`src/rtl/cpu_sequencer_if.sv`:
```
// Sequencer <-> datapath / memory bundle: fetch address, datapath control lines,
// data-memory handshake and debug status.
`timescale 1ns/1ps
interface cpu_sequencer_if #(
    parameter int PC_W = 8
);
    logic            run;
    logic [7:0]      instruction;
    logic            mem_ready;
    logic [PC_W-1:0] pc_addr;
    logic [1:0]      rs1_addr;
    logic [1:0]      rs2_addr;
    logic [1:0]      wr_addr;
    logic [1:0]      immediate;
    logic [1:0]      alu_op;
    logic            alu_src;
    logic            reg_wr_en;
    logic [1:0]      regWriteSrc;
    logic            rd;
    logic            wr;
    logic [2:0]      state;
    logic [7:0]      instr_count;
    logic            mem_err;

    modport master (
        input  run, instruction, mem_ready,
        output pc_addr, rs1_addr, rs2_addr, wr_addr, immediate, alu_op, alu_src,
               reg_wr_en, regWriteSrc, rd, wr, state, instr_count, mem_err
    );

    modport slave (
        output run, instruction, mem_ready,
        input  pc_addr, rs1_addr, rs2_addr, wr_addr, immediate, alu_op, alu_src,
               reg_wr_en, regWriteSrc, rd, wr, state, instr_count, mem_err
    );
endinterface

```
`src/rtl/cpu_sequencer.sv`:
```
// Multi-cycle control sequencer: owns PC and IR, steps each instruction through
// FETCH/DECODE/EXEC/MEM/WB and drives all datapath and data-memory controls.
`timescale 1ns/1ps
module cpu_sequencer #(
    parameter int              PC_W        = 8,
    parameter logic [PC_W-1:0] RESET_PC    = '0,
    parameter int              MEM_TIMEOUT = 15
) (
    input  logic            clk,
    input  logic            reset,
    cpu_sequencer_if.master bus
);
    localparam logic [2:0] S_IDLE   = 3'd0;
    localparam logic [2:0] S_FETCH  = 3'd1;
    localparam logic [2:0] S_DECODE = 3'd2;
    localparam logic [2:0] S_EXEC   = 3'd3;
    localparam logic [2:0] S_MEM    = 3'd4;
    localparam logic [2:0] S_WB     = 3'd5;

    localparam logic [7:0]      TMO_LAST = 8'(MEM_TIMEOUT - 1);
    localparam logic [PC_W-1:0] PC_ONE   = {{(PC_W-1){1'b0}}, 1'b1};

    logic [2:0]      state_q, state_d;
    logic [PC_W-1:0] pc_q, pc_d;
    logic [7:0]      ir_q, ir_d;
    logic [7:0]      cnt_q, cnt_d;
    logic [7:0]      tmo_q, tmo_d;
    logic            err_q, err_d;
    logic            retire;

    logic [1:0] op, fa, fb, fc;
    logic       is_load, is_store;

    assign op       = ir_q[7:6];
    assign fa       = ir_q[5:4];
    assign fb       = ir_q[3:2];
    assign fc       = ir_q[1:0];
    assign is_load  = (op == 2'b10);
    assign is_store = (op == 2'b11);

    always_comb begin
        // NOTE: every signal gets a default before the case so no path leaves
        // one unassigned, which would otherwise infer a latch.
        state_d = state_q;
        pc_d    = pc_q;
        ir_d    = ir_q;
        cnt_d   = cnt_q;
        tmo_d   = tmo_q;
        err_d   = err_q;
        retire  = 1'b0;

        case (state_q)
            S_IDLE:   if (bus.run && !err_q) state_d = S_FETCH;
            S_FETCH: begin
                ir_d    = bus.instruction;
                state_d = S_DECODE;
            end
            S_DECODE: state_d = S_EXEC;
            S_EXEC:   state_d = op[1] ? S_MEM : S_WB;
            S_MEM: begin
                if (bus.mem_ready) begin
                    tmo_d = 8'd0;
                    if (is_load) begin
                        state_d = S_WB;
                    end else begin
                        retire  = 1'b1;
                        state_d = bus.run ? S_FETCH : S_IDLE;
                    end
                end else if (tmo_q == TMO_LAST) begin
                    // Abort without retiring: PC and count stay on the failed access.
                    tmo_d   = 8'd0;
                    err_d   = 1'b1;
                    state_d = S_IDLE;
                end else begin
                    tmo_d = tmo_q + 8'd1;
                end
            end
            S_WB: begin
                retire  = 1'b1;
                state_d = bus.run ? S_FETCH : S_IDLE;
            end
            default:  state_d = S_IDLE;
        endcase

        if (retire) begin
            pc_d  = pc_q + PC_ONE;
            cnt_d = cnt_q + 8'd1;
        end
    end

    always_ff @(posedge clk or negedge reset) begin
        if (!reset) begin
            state_q <= S_IDLE;
            pc_q    <= RESET_PC;
            ir_q    <= 8'd0;
            cnt_q   <= 8'd0;
            tmo_q   <= 8'd0;
            err_q   <= 1'b0;
        end else begin
            // NOTE: non-blocking assignments so every register samples the
            // pre-edge values, independent of statement order.
            state_q <= state_d;
            pc_q    <= pc_d;
            ir_q    <= ir_d;
            cnt_q   <= cnt_d;
            tmo_q   <= tmo_d;
            err_q   <= err_d;
        end
    end

    // Moore decode: controls depend only on state_q and ir_q.
    logic       in_decode, in_alu;
    logic [1:0] rs1_addr, rs2_addr, wr_addr, immediate, alu_op, wsrc;
    logic       alu_src, reg_wr_en, rd_en, wr_en;

    assign in_decode = (state_q == S_DECODE) || (state_q == S_EXEC) ||
                       (state_q == S_MEM)    || (state_q == S_WB);
    assign in_alu    = (state_q == S_EXEC) || (state_q == S_MEM) || (state_q == S_WB);

    always_comb begin
        rs1_addr  = 2'b00;
        rs2_addr  = 2'b00;
        immediate = 2'b00;
        alu_op    = 2'b00;
        alu_src   = 1'b0;
        wr_addr   = 2'b00;
        wsrc      = 2'b00;
        reg_wr_en = 1'b0;
        rd_en     = 1'b0;
        wr_en     = 1'b0;

        if (in_decode) begin
            case (op)
                2'b00: begin
                    rs1_addr = fa;
                    rs2_addr = fb;
                end
                2'b11: begin
                    rs1_addr  = fb;
                    rs2_addr  = fa;
                    immediate = fc;
                end
                default: begin
                    rs1_addr  = fb;
                    immediate = fc;
                end
            endcase
        end

        if (in_alu) begin
            alu_op  = (op == 2'b00) ? fc : 2'b00;
            alu_src = (op != 2'b00);
        end

        if (state_q == S_MEM) begin
            rd_en = is_load;
            wr_en = is_store;
        end

        if (state_q == S_WB) begin
            reg_wr_en = 1'b1;
            wr_addr   = fa;
            wsrc      = is_load ? 2'b01 : 2'b00;
            rd_en     = is_load;
        end
    end

    assign bus.pc_addr     = pc_q;
    assign bus.rs1_addr    = rs1_addr;
    assign bus.rs2_addr    = rs2_addr;
    assign bus.wr_addr     = wr_addr;
    assign bus.immediate   = immediate;
    assign bus.alu_op      = alu_op;
    assign bus.alu_src     = alu_src;
    assign bus.reg_wr_en   = reg_wr_en;
    assign bus.regWriteSrc = wsrc;
    assign bus.rd          = rd_en;
    assign bus.wr          = wr_en;
    assign bus.state       = state_q;
    assign bus.instr_count = cnt_q;
    assign bus.mem_err     = err_q;
endmodule

```
`src/flat_wrapper.sv`:
```
// flat-port wrapper written by rule: the top's interface ports become plain ports
module cpu_sequencer_flat 
#(
    parameter int              PC_W        = 8,
    parameter logic [PC_W-1:0] RESET_PC    = '0,
    parameter int              MEM_TIMEOUT = 15
)
  (clk, reset, bus_run, bus_instruction, bus_mem_ready, bus_pc_addr, bus_rs1_addr, bus_rs2_addr, bus_wr_addr, bus_immediate, bus_alu_op, bus_alu_src, bus_reg_wr_en, bus_regWriteSrc, bus_rd, bus_wr, bus_state, bus_instr_count, bus_mem_err);
  cpu_sequencer_if #(.PC_W(PC_W)) bus_i ();
  input  logic clk;
  input  logic reset;
  input wire logic [$bits(bus_i.run)-1:0] bus_run;
  input wire logic [$bits(bus_i.instruction)-1:0] bus_instruction;
  input wire logic [$bits(bus_i.mem_ready)-1:0] bus_mem_ready;
  output wire logic [$bits(bus_i.pc_addr)-1:0] bus_pc_addr;
  output wire logic [$bits(bus_i.rs1_addr)-1:0] bus_rs1_addr;
  output wire logic [$bits(bus_i.rs2_addr)-1:0] bus_rs2_addr;
  output wire logic [$bits(bus_i.wr_addr)-1:0] bus_wr_addr;
  output wire logic [$bits(bus_i.immediate)-1:0] bus_immediate;
  output wire logic [$bits(bus_i.alu_op)-1:0] bus_alu_op;
  output wire logic [$bits(bus_i.alu_src)-1:0] bus_alu_src;
  output wire logic [$bits(bus_i.reg_wr_en)-1:0] bus_reg_wr_en;
  output wire logic [$bits(bus_i.regWriteSrc)-1:0] bus_regWriteSrc;
  output wire logic [$bits(bus_i.rd)-1:0] bus_rd;
  output wire logic [$bits(bus_i.wr)-1:0] bus_wr;
  output wire logic [$bits(bus_i.state)-1:0] bus_state;
  output wire logic [$bits(bus_i.instr_count)-1:0] bus_instr_count;
  output wire logic [$bits(bus_i.mem_err)-1:0] bus_mem_err;
  assign bus_i.run = bus_run;
  assign bus_i.instruction = bus_instruction;
  assign bus_i.mem_ready = bus_mem_ready;
  assign bus_pc_addr = bus_i.pc_addr;
  assign bus_rs1_addr = bus_i.rs1_addr;
  assign bus_rs2_addr = bus_i.rs2_addr;
  assign bus_wr_addr = bus_i.wr_addr;
  assign bus_immediate = bus_i.immediate;
  assign bus_alu_op = bus_i.alu_op;
  assign bus_alu_src = bus_i.alu_src;
  assign bus_reg_wr_en = bus_i.reg_wr_en;
  assign bus_regWriteSrc = bus_i.regWriteSrc;
  assign bus_rd = bus_i.rd;
  assign bus_wr = bus_i.wr;
  assign bus_state = bus_i.state;
  assign bus_instr_count = bus_i.instr_count;
  assign bus_mem_err = bus_i.mem_err;
  cpu_sequencer #(.PC_W(PC_W), .RESET_PC(RESET_PC), .MEM_TIMEOUT(MEM_TIMEOUT)) u_core (.clk(clk), .reset(reset), .bus(bus_i));
endmodule
```
`config.mk`:
```
export PLATFORM = ihp-sg13g2
export DESIGN_NAME = cpu_sequencer_flat
export DESIGN_NICKNAME = d
export VERILOG_FILES = /design/src/rtl/cpu_sequencer_if.sv /design/src/rtl/cpu_sequencer.sv /design/src/flat_wrapper.sv
export SDC_FILE = /design/constraint.sdc
export NUM_CORES = 1
export LEC_CHECK = 0
export BUFFER_PORTS_ARGS = -buffer_cell sg13g2_buf_2
export CAP_MARGIN = 20
export CORE_UTILIZATION = 40
export DETAILED_ROUTE_END_ITERATION = 10
export PLACE_DENSITY_LB_ADDON = 0.3
export SYNTH_ARGS = -nofsm -noshare
export SYNTH_HDL_FRONTEND = slang
export SYNTH_SLANG_ARGS = --single-unit
```
`constraint.sdc`:
```
create_clock -name clk -period 2.3 [get_ports clk]
set_input_delay 0.23 -clock clk [delete_from_list [all_inputs] [get_ports clk]]
set_output_delay 0.23 -clock clk [all_outputs]
set_load 0.02 [all_outputs]
```
# == After elaboration in Yosys (flattened, before gate mapping) ==
# Cells that the tools add are included.
# W data, S select, Z words.
# word_totals
ff_bits,36
latch_bits,0
ram_bits,0
romBits,0
in_bits,12
output_inout_bits,36
word_cells,60
mem_count,0
# classes
n_addsub,3
mul,0
div_mod_pow,0
n_lt_le_gt_ge,0
eq_ne,10
shift,0
n_mux,28
bitwise,1
n_reduce_logical,12
# op_table
operator,count
$add A8 B1 Y8 const B,3
$mux W2,9
$pmux W3 S6,1
$mux W8,2
$mux W3,4
$mux W1,10
$eq A8 B4 Y1 const B,1
$eq A3 B2 Y1 const B,2
$eq A3 B3 Y1 const B,2
$logic_or A1 B1 Y1,5
$eq A2 B2 Y1 const B,2
$pmux W2 S2,1
$eq A3 B1 Y1 const B,1
$logic_not A3 Y1,1
$ne A3 B2 Y1 const B,1
$reduce_and A3 Y1,1
$logic_not A2 Y1,1
$ne A2 B1 Y1 const B,1
$pmux W1 S2,1
$reduce_and A2 Y1,1
$reduce_bool A2 Y1,1
$logic_and A1 B1 Y1,1
$logic_not A1 Y1,1
$not A1 Y1,1

# == Logic depth before layout (Yosys ltp) ==
# Gate-level depths: netlist of the first run.
# depth
ltp_word,5
ltp_mapped,6
mapped_depth_nobuf,4

# == Worst setup path after synthesis of the first run ==
# OpenSTA, ideal clock, no wires.
# synth_timing
path_kind,reg-to-output
from,register u_core.state_q[2] (netlist: u_core.bus.state[2])
to,output bus_alu_op[0]
arrival_time_ns,0.832
required_time_ns,2.070
setup_slack_ns,1.238
path_stages_with_launch,6
path_buffers,1
path_cell_list,dfrbpq_1 > buf_1 > nor2b_1 > a21oi_1 > nor2b_1 > and2_1
# synth_via
elab_chain_len,4
word_cells_on_any_way,6
classes_between,eq/ne: 3; mux: 1; reduce/logical: 2
# synth_rtl
item,line_no,text
from (decl),cpu_sequencer.sv:23,"logic [2:0] state_q, state_d;"
from (signal assigned),cpu_sequencer.sv:102,state_q <= state_d;
$eq A3 B2 Y1 / $eq A3 B3 Y1 (equally long branches),cpu_sequencer.sv:118,assign in_alu = (state_q == S_EXEC) || (state_q == S_MEM) || (state_q == S_WB);
$logic_or A1 B1 Y1,cpu_sequencer.sv:118,
$logic_or A1 B1 Y1 (*),cpu_sequencer.sv:118,
$mux W2 (*),cpu_sequencer.sv:150,if (in_alu) begin
to (decl),flat_wrapper.sv:20,output wire logic [$bits(bus_i.alu_op)-1:0] bus_alu_op;
# Every way passes the cells marked *; elsewhere a longest branch is shown, timed or not.

# == Worst setup path after layout of the first run ==
# layout_timing
from,register u_core.state_q[2] (netlist: u_core.bus.state[2])
to,output bus_wr
# layout_via
elab_chain_len,2
# layout_rtl
item,line_no,text
$eq A3 B3 Y1,cpu_sequencer.sv:155,if (state_q == S_MEM) begin
$mux W1,cpu_sequencer.sv:155,
to (decl),flat_wrapper.sv:25,output wire logic [$bits(bus_i.wr)-1:0] bus_wr;
# Every way passes these cells.

==> results of run 1 <==
==> final timing paths <==
check | startpoint | end | cells past startpoint
setup / recovery | u_core.bus.state[2] | bus_wr | 5
hold / removal | bus_instruction[6] | u_core.ir_q[6] | 3
setup reg to reg | u_core.bus.state[0] | u_core.bus.pc_addr[6] | 6
hold reg to reg | u_core.bus.pc_addr[7] | u_core.bus.pc_addr[7] | 1
max in group asynchronous | reset | u_core.bus.pc_addr[6] | 3
min in group asynchronous | reset | u_core.tmo_q[1] | 1
==> power by group through the flow <==
stage	Sequential (uW)	Clock, uW	Combinational [uW]
floorplan	1310	0	497
detailed placement	1290	0	744
global route	1310	335	816
CTS	1280	307	748
finish	1280	298	736
global placement	1290	0	739
==> logic make-up after synthesis <==
| logic type | count (synthesis) | synth area share, % |
|---|---|---|
| AO/OA/AOI/OAI | 23 | 6.59 |
| AND/OR/NAND/NOR | 91 | 24.7 |
| flip-flops | 36 | 52.6 |
| multiplexers | 7 | 3.84 |
| other | 1 | 0.216 |
| buffers and inverters | 13 | 4.33 |
| XOR/XNOR | 18 | 7.79 |
==> worst register-to-register path, stage by stage, from the launching register on <==
cell and delay, ns:
dfrbpq_1 0.27, inv_1 0.09, a221oi_1 0.19, buf_1 0.20, buf_1 0.20, nand4_1 0.15, xnor2_1 0.11
==> final cells by class <==
type                       instances  area share [%]
inverter                           6           0.976
clock inverter                     4           0.558
sequential                        36            45.2
tie                                1           0.186
timing repair buffer              58            12.9
multi-input combinational        139            36.8
clock buffer                       9            3.35
==> synthesized netlist by cell type <==
| master | instances | share of area, % |
|---|---|---|
| dfrbpq_1 | 36 | 53 |
| nand2_1 | 19 | 4.1 |
| nand3_1 | 17 | 4.6 |
| and2_1 | 16 | 4.3 |
| xnor2_1 | 16 | 6.9 |
| o21ai_1 | 11 | 3.0 |
| nor2_1 | 10 | 2.2 |
| a21oi_1 | 7 | 1.9 |
| nand4_1 | 7 | 2.3 |
| nor2b_1 | 7 | 1.9 |
| mux2_1 | 6 | 3.2 |
| inv_1 | 5 | 0.81 |
| a22oi_1 | 4 | 1.3 |
| nand2b_1 | 4 | 1.1 |
| or4_1 | 3 | 1.3 |
| and3_1 | 2 | 0.76 |
| and4_1 | 2 | 0.87 |
| buf_1 | 2 | 0.43 |
| buf_2 | 2 | 0.54 |
| buf_4 | 2 | 0.87 |
| nor4_1 | 2 | 0.65 |
| xor2_1 | 2 | 0.87 |
| a221oi_1 | 1 | 0.43 |
| buf_16 | 1 | 1.4 |
| inv_4 | 1 | 0.32 |
| mux2_2 | 1 | 0.59 |
| nand2_2 | 1 | 0.32 |
| nor2_2 | 1 | 0.32 |
| tielo | 1 | 0.22 |
==> through the flow <==
step,hold WS (ns),instances,utilization [%]
after CTS,0.155,253,49.2
after global routing,0.151,253,49.2
after detailed placement,0.273,240,47.3
after global placement,0.272,240,47.3
final,0.164,253,49.2
after floorplan,0.289,189,-
==> routing by layer <==
metal / share of wire [%] / global-route usage, % / vias up
Metal3: 47 / 9.18 / 12
Metal1: - / - / 801
Metal2: 53 / 13.7 / 645
Metal4: 0.27 / 0 / 0
Metal5: 0 / 0 / -
==> sequential cells by signal (all words and copies together), names as in the netlist <==
name                    flops
u_core.bus.pc_addr          8
u_core.tmo_q                8
u_core.bus.mem_err          1
u_core.ir_q                 8
u_core.bus.state            3
u_core.bus.instr_count      8
==> flow_metrics.env, run 1 <==
export IMPL_outcome="completed"
export IMPL_nNetsFinal=263
export IMPL_synth_seq_cells=36
export IMPL_numCtsBuffers=9
export IMPL_core_sq_mm=0.00793
export IMPL_critical_path_n_buffers_inverters=3
export IMPL_antenna_found_initial=0
export IMPL_dp_hpwl_mm=4.48
export IMPL_dpl_cell_area_sq_mm=0.00375
export IMPL_r2r_slack_ns=0.96
export IMPL_grt_pass1_wl_mm=9.76
export IMPL_grt_overflow=0
export IMPL_ctsHoldBuffers=0
export IMPL_ys_warn_count=1
export IMPL_rsz0062_at_grt="false"
export IMPL_cts_htree_levels=3
export IMPL_start_util_pct=42.3
export IMPL_worst_pin_slew_ns=0.254
export IMPL_mostFrequentLayoutCell="buf_2"
export IMPL_pre_cts_ws_ns=0.939
export IMPL_hold_viol_final=0
export IMPL_cp_arrival_ns=1.19
export IMPL_gp_congestion=0.486
export IMPL_fin_crit_sh_pct=61.9
export IMPL_seqCellArea_sq_mm=0.00176
export IMPL_crit_path_max_incr_delay_ns=0.25
export IMPL_maxCapViolCount=0
export IMPL_vias=1458
export IMPL_cp_top_family="buffers and inverters"
export IMPL_cts_tree="done"
export IMPL_synth_nets=201
export IMPL_combPwrFrac_pct=31.8
export IMPL_cts_repair_resized=0
export IMPL_setup_violations=0
export IMPL_seq_area_frac_synth_pct=52.6
export IMPL_cp_required_ns=2.07
export IMPL_die_area_sq_mm=0.0160
export IMPL_avgSynthCellArea_sq_um=17.8
export IMPL_wl_metal3_mm=2.76
export IMPL_clk_pin_slew_ns=0.04
export IMPL_diodes=0
export IMPL_setup_ws_ns=0.877
export IMPL_fp_dieW_um=127
export IMPL_cellPowerDensity_mw_per_mm2=593
export IMPL_clock_sinks=36
export IMPL_path_cells="buf_1 -> and2_1 -> buf_1 -> and2_1 -> buf_2"
export IMPL_p_int_uw=1620
export IMPL_layout_drive_gt1_share_pct=23.3
export IMPL_netSwitchingFraction_pct=30.1
export IMPL_portBuffers=46
export IMPL_viasPerCell=5.76
export IMPL_rows=23
export IMPL_crit_fanout=7
export IMPL_grt_pass1_vias=1631
export IMPL_cts_buffer_depth=2
export IMPL_grtUsageTotal_pct=5.60
export IMPL_syn2layout_area_growth_pct=16.4
export IMPL_first_pass_iters=4
export IMPL_drv_fanout=0
export IMPL_design_area_sq_mm=0.00390
export IMPL_tap_cells=0
export IMPL_drt_wirelength_per_cell_um=23.2
export IMPL_io_pins=48
export IMPL_p_leak_uw=0.268
export IMPL_mostFrequentLayoutCells="buf_2 (46), dfrbpq_1 (36), nand2_1 (19)"
export IMPL_clkLatencyLatePin_ns=0.23
export IMPL_fin_crit_ns=1.42
export IMPL_fin_skew_ns=0.00578
export IMPL_multi_input_area_sq_mm=0.00144
export IMPL_setup_tns_ns=0
export IMPL_fill_cells=477
export IMPL_crit_slowest_cell="dfrbpq_1"
export IMPL_peakVddDrop_mv=4.83
export IMPL_netlist_area_sq_mm=0.00335
export IMPL_synth_distinct_cells=29
export IMPL_start_kind="flip-flop"
export IMPL_first_iter_violations=100
export IMPL_power_uw=2320
export IMPL_die_y_um=127
export IMPL_netlist_instances=189
export IMPL_wl_mm=5.87
export IMPL_postRouteAntennaNets=0
export IMPL_crit_path_end_kind="primary output"
export IMPL_slew_headroom_pct=89.9
export IMPL_grt_start_max_net_pins=9
export IMPL_routed_wl_metal4_um=16
export IMPL_hold_path_class="input pin to flip-flop"
export IMPL_p_switching_uw=697
export IMPL_clock_fmax_mhz=703
export IMPL_drv_slew=0
export IMPL_p_clk_share_pct=12.9
export IMPL_clock_root_buffer="buf_4"
export IMPL_power_frac_seq_pct=55.3
export IMPL_path_class="flip-flop to primary output"
export IMPL_cts_setup_buffers=0
export IMPL_drt_metal2_wl_mm=3.09
export IMPL_drc=0
Power figures use the tool's default switching activity.
==> run 2: changes to the inputs <==
clock period = 1.45 ns   (was 2.3 ns; I/O delays follow)
==> flow_metrics.env, run 2 (synthesis gave the netlist of run 1 again) <==
export IMPL_grt_overflow=0
export IMPL_cts_setup_buffers=0
export IMPL_setup_ws_ns=0.151
export IMPL_first_pass_iters=4
export IMPL_viasPerCell=5.79
export IMPL_postRouteAntennaNets=0
export IMPL_antenna_found_initial=0
export IMPL_multi_input_area_sq_mm=0.00144
export IMPL_routed_wl_metal4_um=78
export IMPL_grtUsageTotal_pct=5.41
export IMPL_clkLatencyLatePin_ns=0.22
export IMPL_pre_cts_ws_ns=0.182
export IMPL_cp_arrival_ns=1.15
export IMPL_final_core_util_pct=49.8
export IMPL_wl_metal3_mm=2.64
export IMPL_clk_pin_slew_ns=0.04
export IMPL_cts_buffer_depth=2
export IMPL_hold_viol_final=0
export IMPL_drt_wirelength_per_cell_um=23.1
export IMPL_cts_repair_resized=0
export IMPL_mostFrequentLayoutCell="buf_2"
export IMPL_design_area_sq_mm=0.00395
export IMPL_grt_pass1_wl_mm=9.42
export IMPL_power_frac_seq_pct=54.9
export IMPL_slew_headroom_pct=83.9
export IMPL_fin_crit_sh_pct=89.6
export IMPL_worst_pin_slew_ns=0.404
export IMPL_rsz0062_at_grt="false"
export IMPL_drc=0
export IMPL_cellPowerDensity_mw_per_mm2=935
export IMPL_outcome="completed"
export IMPL_clock_fmax_mhz=770
export IMPL_syn2layout_area_growth_pct=17.7
export IMPL_grt_pass1_vias=1561
export IMPL_portBuffers=46
export IMPL_p_int_uw=2590
export IMPL_crit_fanout=8
export IMPL_p_leak_uw=0.265
export IMPL_tap_cells=0
export IMPL_cp_required_ns=1.31
export IMPL_layout_drive_gt1_share_pct=23.3
export IMPL_rows=23
export IMPL_setup_violations=0
export IMPL_gp_congestion=0.489
export IMPL_drv_slew=0
export IMPL_nNetsFinal=267
export IMPL_clock_sinks=36
export IMPL_io_pins=48
export IMPL_cts_tree="done"
export IMPL_dp_cells=244
export IMPL_diodes=0
export IMPL_mostFrequentLayoutCells="buf_2 (46), dfrbpq_1 (36), nand2_1 (19)"
export IMPL_setup_tns_ns=0
export IMPL_first_iter_violations=79
export IMPL_die_y_um=127
export IMPL_fin_skew_ns=0.00605
export IMPL_dp_hpwl_mm=4.64
export IMPL_core_sq_mm=0.00793
export IMPL_start_kind="flip-flop"
export IMPL_fill_cells=480
export IMPL_path_class="flip-flop to primary output"
export IMPL_combPwrFrac_pct=32.4
export IMPL_fin_crit_ns=1.30
export IMPL_hold_path_class="input pin to flip-flop"
export IMPL_vias=1488
export IMPL_grt_start_max_net_pins=9
export IMPL_crit_path_end_kind="primary output"
export IMPL_drt_metal2_wl_mm=3.23
export IMPL_numCtsBuffers=9
export IMPL_drv_fanout=0
export IMPL_p_clk_share_pct=12.6
export IMPL_fp_dieW_um=127
export IMPL_p_switching_uw=1110
export IMPL_seqCellArea_sq_mm=0.00176
export IMPL_dpl_cell_area_sq_mm=0.00380
export IMPL_wl_mm=5.95
export IMPL_fin_cells=257
export IMPL_die_area_sq_mm=0.0160
export IMPL_netSwitchingFraction_pct=30.0
export IMPL_maxCapViolCount=0
export IMPL_start_util_pct=42.3
export IMPL_peakVddDrop_mv=7.59
export IMPL_cts_htree_levels=3
export IMPL_clock_root_buffer="buf_4"
export IMPL_ctsHoldBuffers=0
## run 2: cell types whose count changed in the layout (fill, tap and decap cells not counted)
cell   before  now
buf_8       0    1
buf_1      12   15
## run 2: per-layer routing
layer | vias up | global-route usage, % | part of all wire (%)
Metal5 | - | 0 | 0
Metal4 | 0 | 0 | 1.3
Metal3 | 14 | 8.53 | 44
Metal2 | 666 | 13.7 | 54
Metal1 | 808 | - | -
## run 2: power groups by stage
stage	clock network (uW)	registers, uW	logic [uW]
floorplan	0	2070	788
global placement	0	2040	1200
detailed placement	0	2050	1210
CTS	486	2030	1220
global route	524	2070	1330
finish	467	2030	1200
## run 2: metrics by stage
stage / total power [uW] / hold slack, ns
floorplan: 2860 / 0.241
global route: 3920 / 0.0855
detailed placement: 3260 / 0.273
finish: 3690 / 0.0970
global placement: 3240 / 0.274
CTS: 3740 / 0.0859
## run 2: final cells by class
type	instances	area share, %
Sequential cell	36	44.6
Clock inverter	4	0.551
Tie cell	1	0.184
Clock buffer	9	3.31
Inverter	6	0.965
Timing Repair Buffer	62	13.9
Multi-Input combinational cell	139	36.4
## run 2: worst paths after layout
kind,depth (start not counted),start,slack [ns],to
min in group asynchronous,1,reset,0.14,u_core.bus.state[0]
max,5,u_core.bus.state[2],0.15,bus_immediate[0]
max reg2reg,5,u_core.bus.state[0],0.18,u_core.bus.instr_count[2]
max in group asynchronous,2,reset,1.00,u_core.ir_q[3]
min reg2reg,1,u_core.bus.pc_addr[7],0.28,u_core.bus.pc_addr[7]
min,3,bus_instruction[6],0.1,u_core.ir_q[6]
## run 2: worst max-delay path, stage by stage (launching register included)
cell and delay (ns):
dfrbpq_1 0.23, buf_1 0.19, xnor2_1 0.23, nor2_1 0.09, and2_1 0.09, buf_2 0.09
==> run 3: changes to the inputs <==
SETUP_SLACK_MARGIN = 0.5   (was not set)
==> flow_metrics.env, run 3 (synthesis gave the netlist of run 1 again) <==
export IMPL_outcome="completed"
export IMPL_layout_drive_gt1_share_pct=37.1
export IMPL_use_metal4_pct=0
export IMPL_netSwitchingFraction_pct=29.9
export IMPL_cp_arrival_ns=0.93
export IMPL_clkLatencyLatePin_ns=0.22
export IMPL_grt_start_max_net_pins=9
export IMPL_wl_mm=6.48
export IMPL_use_metal2_pct=15.7
export IMPL_portBuffers=46
export IMPL_rows=23
export IMPL_fin_crit_ns=1.07
export IMPL_p_clk_share_pct=11.9
export IMPL_maxCapViolCount=0
export IMPL_fin_skew_ns=0.00749
export IMPL_rsz0062_at_grt="true"
export IMPL_grt_pass1_vias=1653
export IMPL_dp_hpwl_mm=4.64
export IMPL_crit_path_end_kind="primary output"
export IMPL_hold_path_class="input pin to flip-flop"
export IMPL_io_pins=48
export IMPL_clock_sinks=36
export IMPL_postRouteAntennaNets=0
export IMPL_path_class="flip-flop to primary output"
export IMPL_setup_tns_ns=0
export IMPL_ctsHoldBuffers=0
export IMPL_grtUsagemetal3_pct=8.86
export IMPL_drv_slew=0
export IMPL_numCtsBuffers=9
export IMPL_clk_pin_slew_ns=0.05
export IMPL_dp_cells=243
export IMPL_gp_congestion=0.486
export IMPL_hold_end="u_core.ir_q[6]"
export IMPL_nNetsFinal=287
export IMPL_setup_violations=0
export IMPL_p_int_uw=2880
export IMPL_drt_wirelength_per_cell_um=23.2
export IMPL_r2r_slack_ns=0.38
export IMPL_start_kind="flip-flop"
export IMPL_die_y_um=127
export IMPL_power_frac_seq_pct=50.4
export IMPL_clock_root_buffer="buf_4"
export IMPL_grt_overflow=0
export IMPL_die_area_sq_mm=0.0160
export IMPL_diodes=0
export IMPL_mostFrequentLayoutCell="buf_2"
export IMPL_first_pass_iters=4
export IMPL_p_leak_uw=0.247
export IMPL_vias=1551
export IMPL_drv_fanout=0
export IMPL_hold_viol_final=0
export IMPL_fin_cells=280
export IMPL_cp_required_ns=1.31
export IMPL_crit_fanout=4
export IMPL_r2r_end="u_core.ir_q[7]"
export IMPL_start_util_pct=42.3
export IMPL_combPwrFrac_pct=37.6
export IMPL_peakVddDrop_mv=5.93
export IMPL_core_sq_mm=0.00793
export IMPL_cts_htree_levels=3
export IMPL_fin_crit_sh_pct=74.1
export IMPL_syn2layout_area_growth_pct=33.7
export IMPL_drc=0
export IMPL_grtUsageTotal_pct=5.93
export IMPL_r2r_start="u_core.bus.state[2]"
export IMPL_first_iter_violations=71
export IMPL_grt_pass1_wl_mm=10.5
export IMPL_hp_start="bus_instruction[6]"
export IMPL_slew_headroom_pct=90.1
export IMPL_worstRegToRegCells=5
export IMPL_cts_buffer_depth=2
export IMPL_fp_dieW_um=127
export IMPL_clock_fmax_mhz=931
export IMPL_p_switching_uw=1230
export IMPL_tap_cells=0
export IMPL_mostFrequentLayoutCells="buf_2 (44), dfrbpq_1 (26), buf_1 (22)"
export IMPL_top_usage_layer="Metal2"
export IMPL_worst_pin_slew_ns=0.247
export IMPL_viasPerCell=5.54
export IMPL_cellPowerDensity_mw_per_mm2=916
export IMPL_antenna_found_initial=0
export IMPL_worstHoldPathCells=3
export IMPL_cts_tree="done"
[run 3: critical path: stages (launching register included)]
cell      delay [ns]
dfrbpq_2        0.21
buf_8           0.08
nor2b_2         0.11
a21oi_2         0.05
nor2b_2         0.06
and2_1          0.11
buf_8           0.08
[run 3: layer usage]
layer	up-vias	wire length, um
Metal5	-	0
Metal4	0	197
Metal3	33	2680
Metal1	854	-
Metal2	664	3600
[run 3: layout make-up]
type	count	area [sq um]
Timing Repair Buffer	82	976
Fill cell	442	3440
Inverter	6	39.9
Sequential cell	36	1780
Tie cell	1	7.26
Multi-Input combinational cell	139	1510
Clock inverter	4	21.8
Clock buffer	12	152
[run 3: repair_timing]
item                       in CTS  in global routing
pin swaps                      15                  7
setup endpoints to repair      46                 50
setup buffers                  19                  2
resized for setup              40                 15
[run 3: worst max path at each step]
| stage | startpoint | endpoint | slack [ns] | cells past startpoint |
|---|---|---|---|---|
| final | u_core.bus.state[2] | bus_alu_op[1] | 0.38 | 6 |
| after global routing | u_core.bus.state[2] | bus_alu_op[1] | 0.30 | 6 |
| after CTS | u_core.bus.state[2] | bus_alu_op[0] | 0.36 | 6 |
| after detailed placement | u_core.bus.state[1] | u_core.bus.pc_addr[6] | 0.25 | 6 |
| after global placement | u_core.bus.state[1] | u_core.bus.pc_addr[6] | 0.27 | 6 |
| after floorplan | u_core.bus.state[2] | u_core.bus.instr_count[4] | 0.49 | 6 |
[run 3: power by group through the flow]
stage	registers [uW]	logic [uW]	clock network [uW]
after global placement	2060	1190	0
final	2070	1550	491
after detailed placement	2070	1190	0
after global routing	2120	1680	551
after CTS	2070	1470	507
after floorplan	2080	795	0
[run 3: stage by stage]
step           total power [uW]  utilization (%)  setup slack [ns]  cell area, sq um  hold slack [ns]
2_1_floorplan              2870                -             0.490              3370            0.241
3_3_place_gp               3240             47.7             0.267              3780            0.274
3_5_place_dp               3260             47.7             0.247              3780            0.277
4_1_cts                    4040             54.7             0.355              4340           0.0870
5_1_grt                    4350             56.6             0.299              4490           0.0924
6_report                   4110             56.6             0.376              4490           0.0958
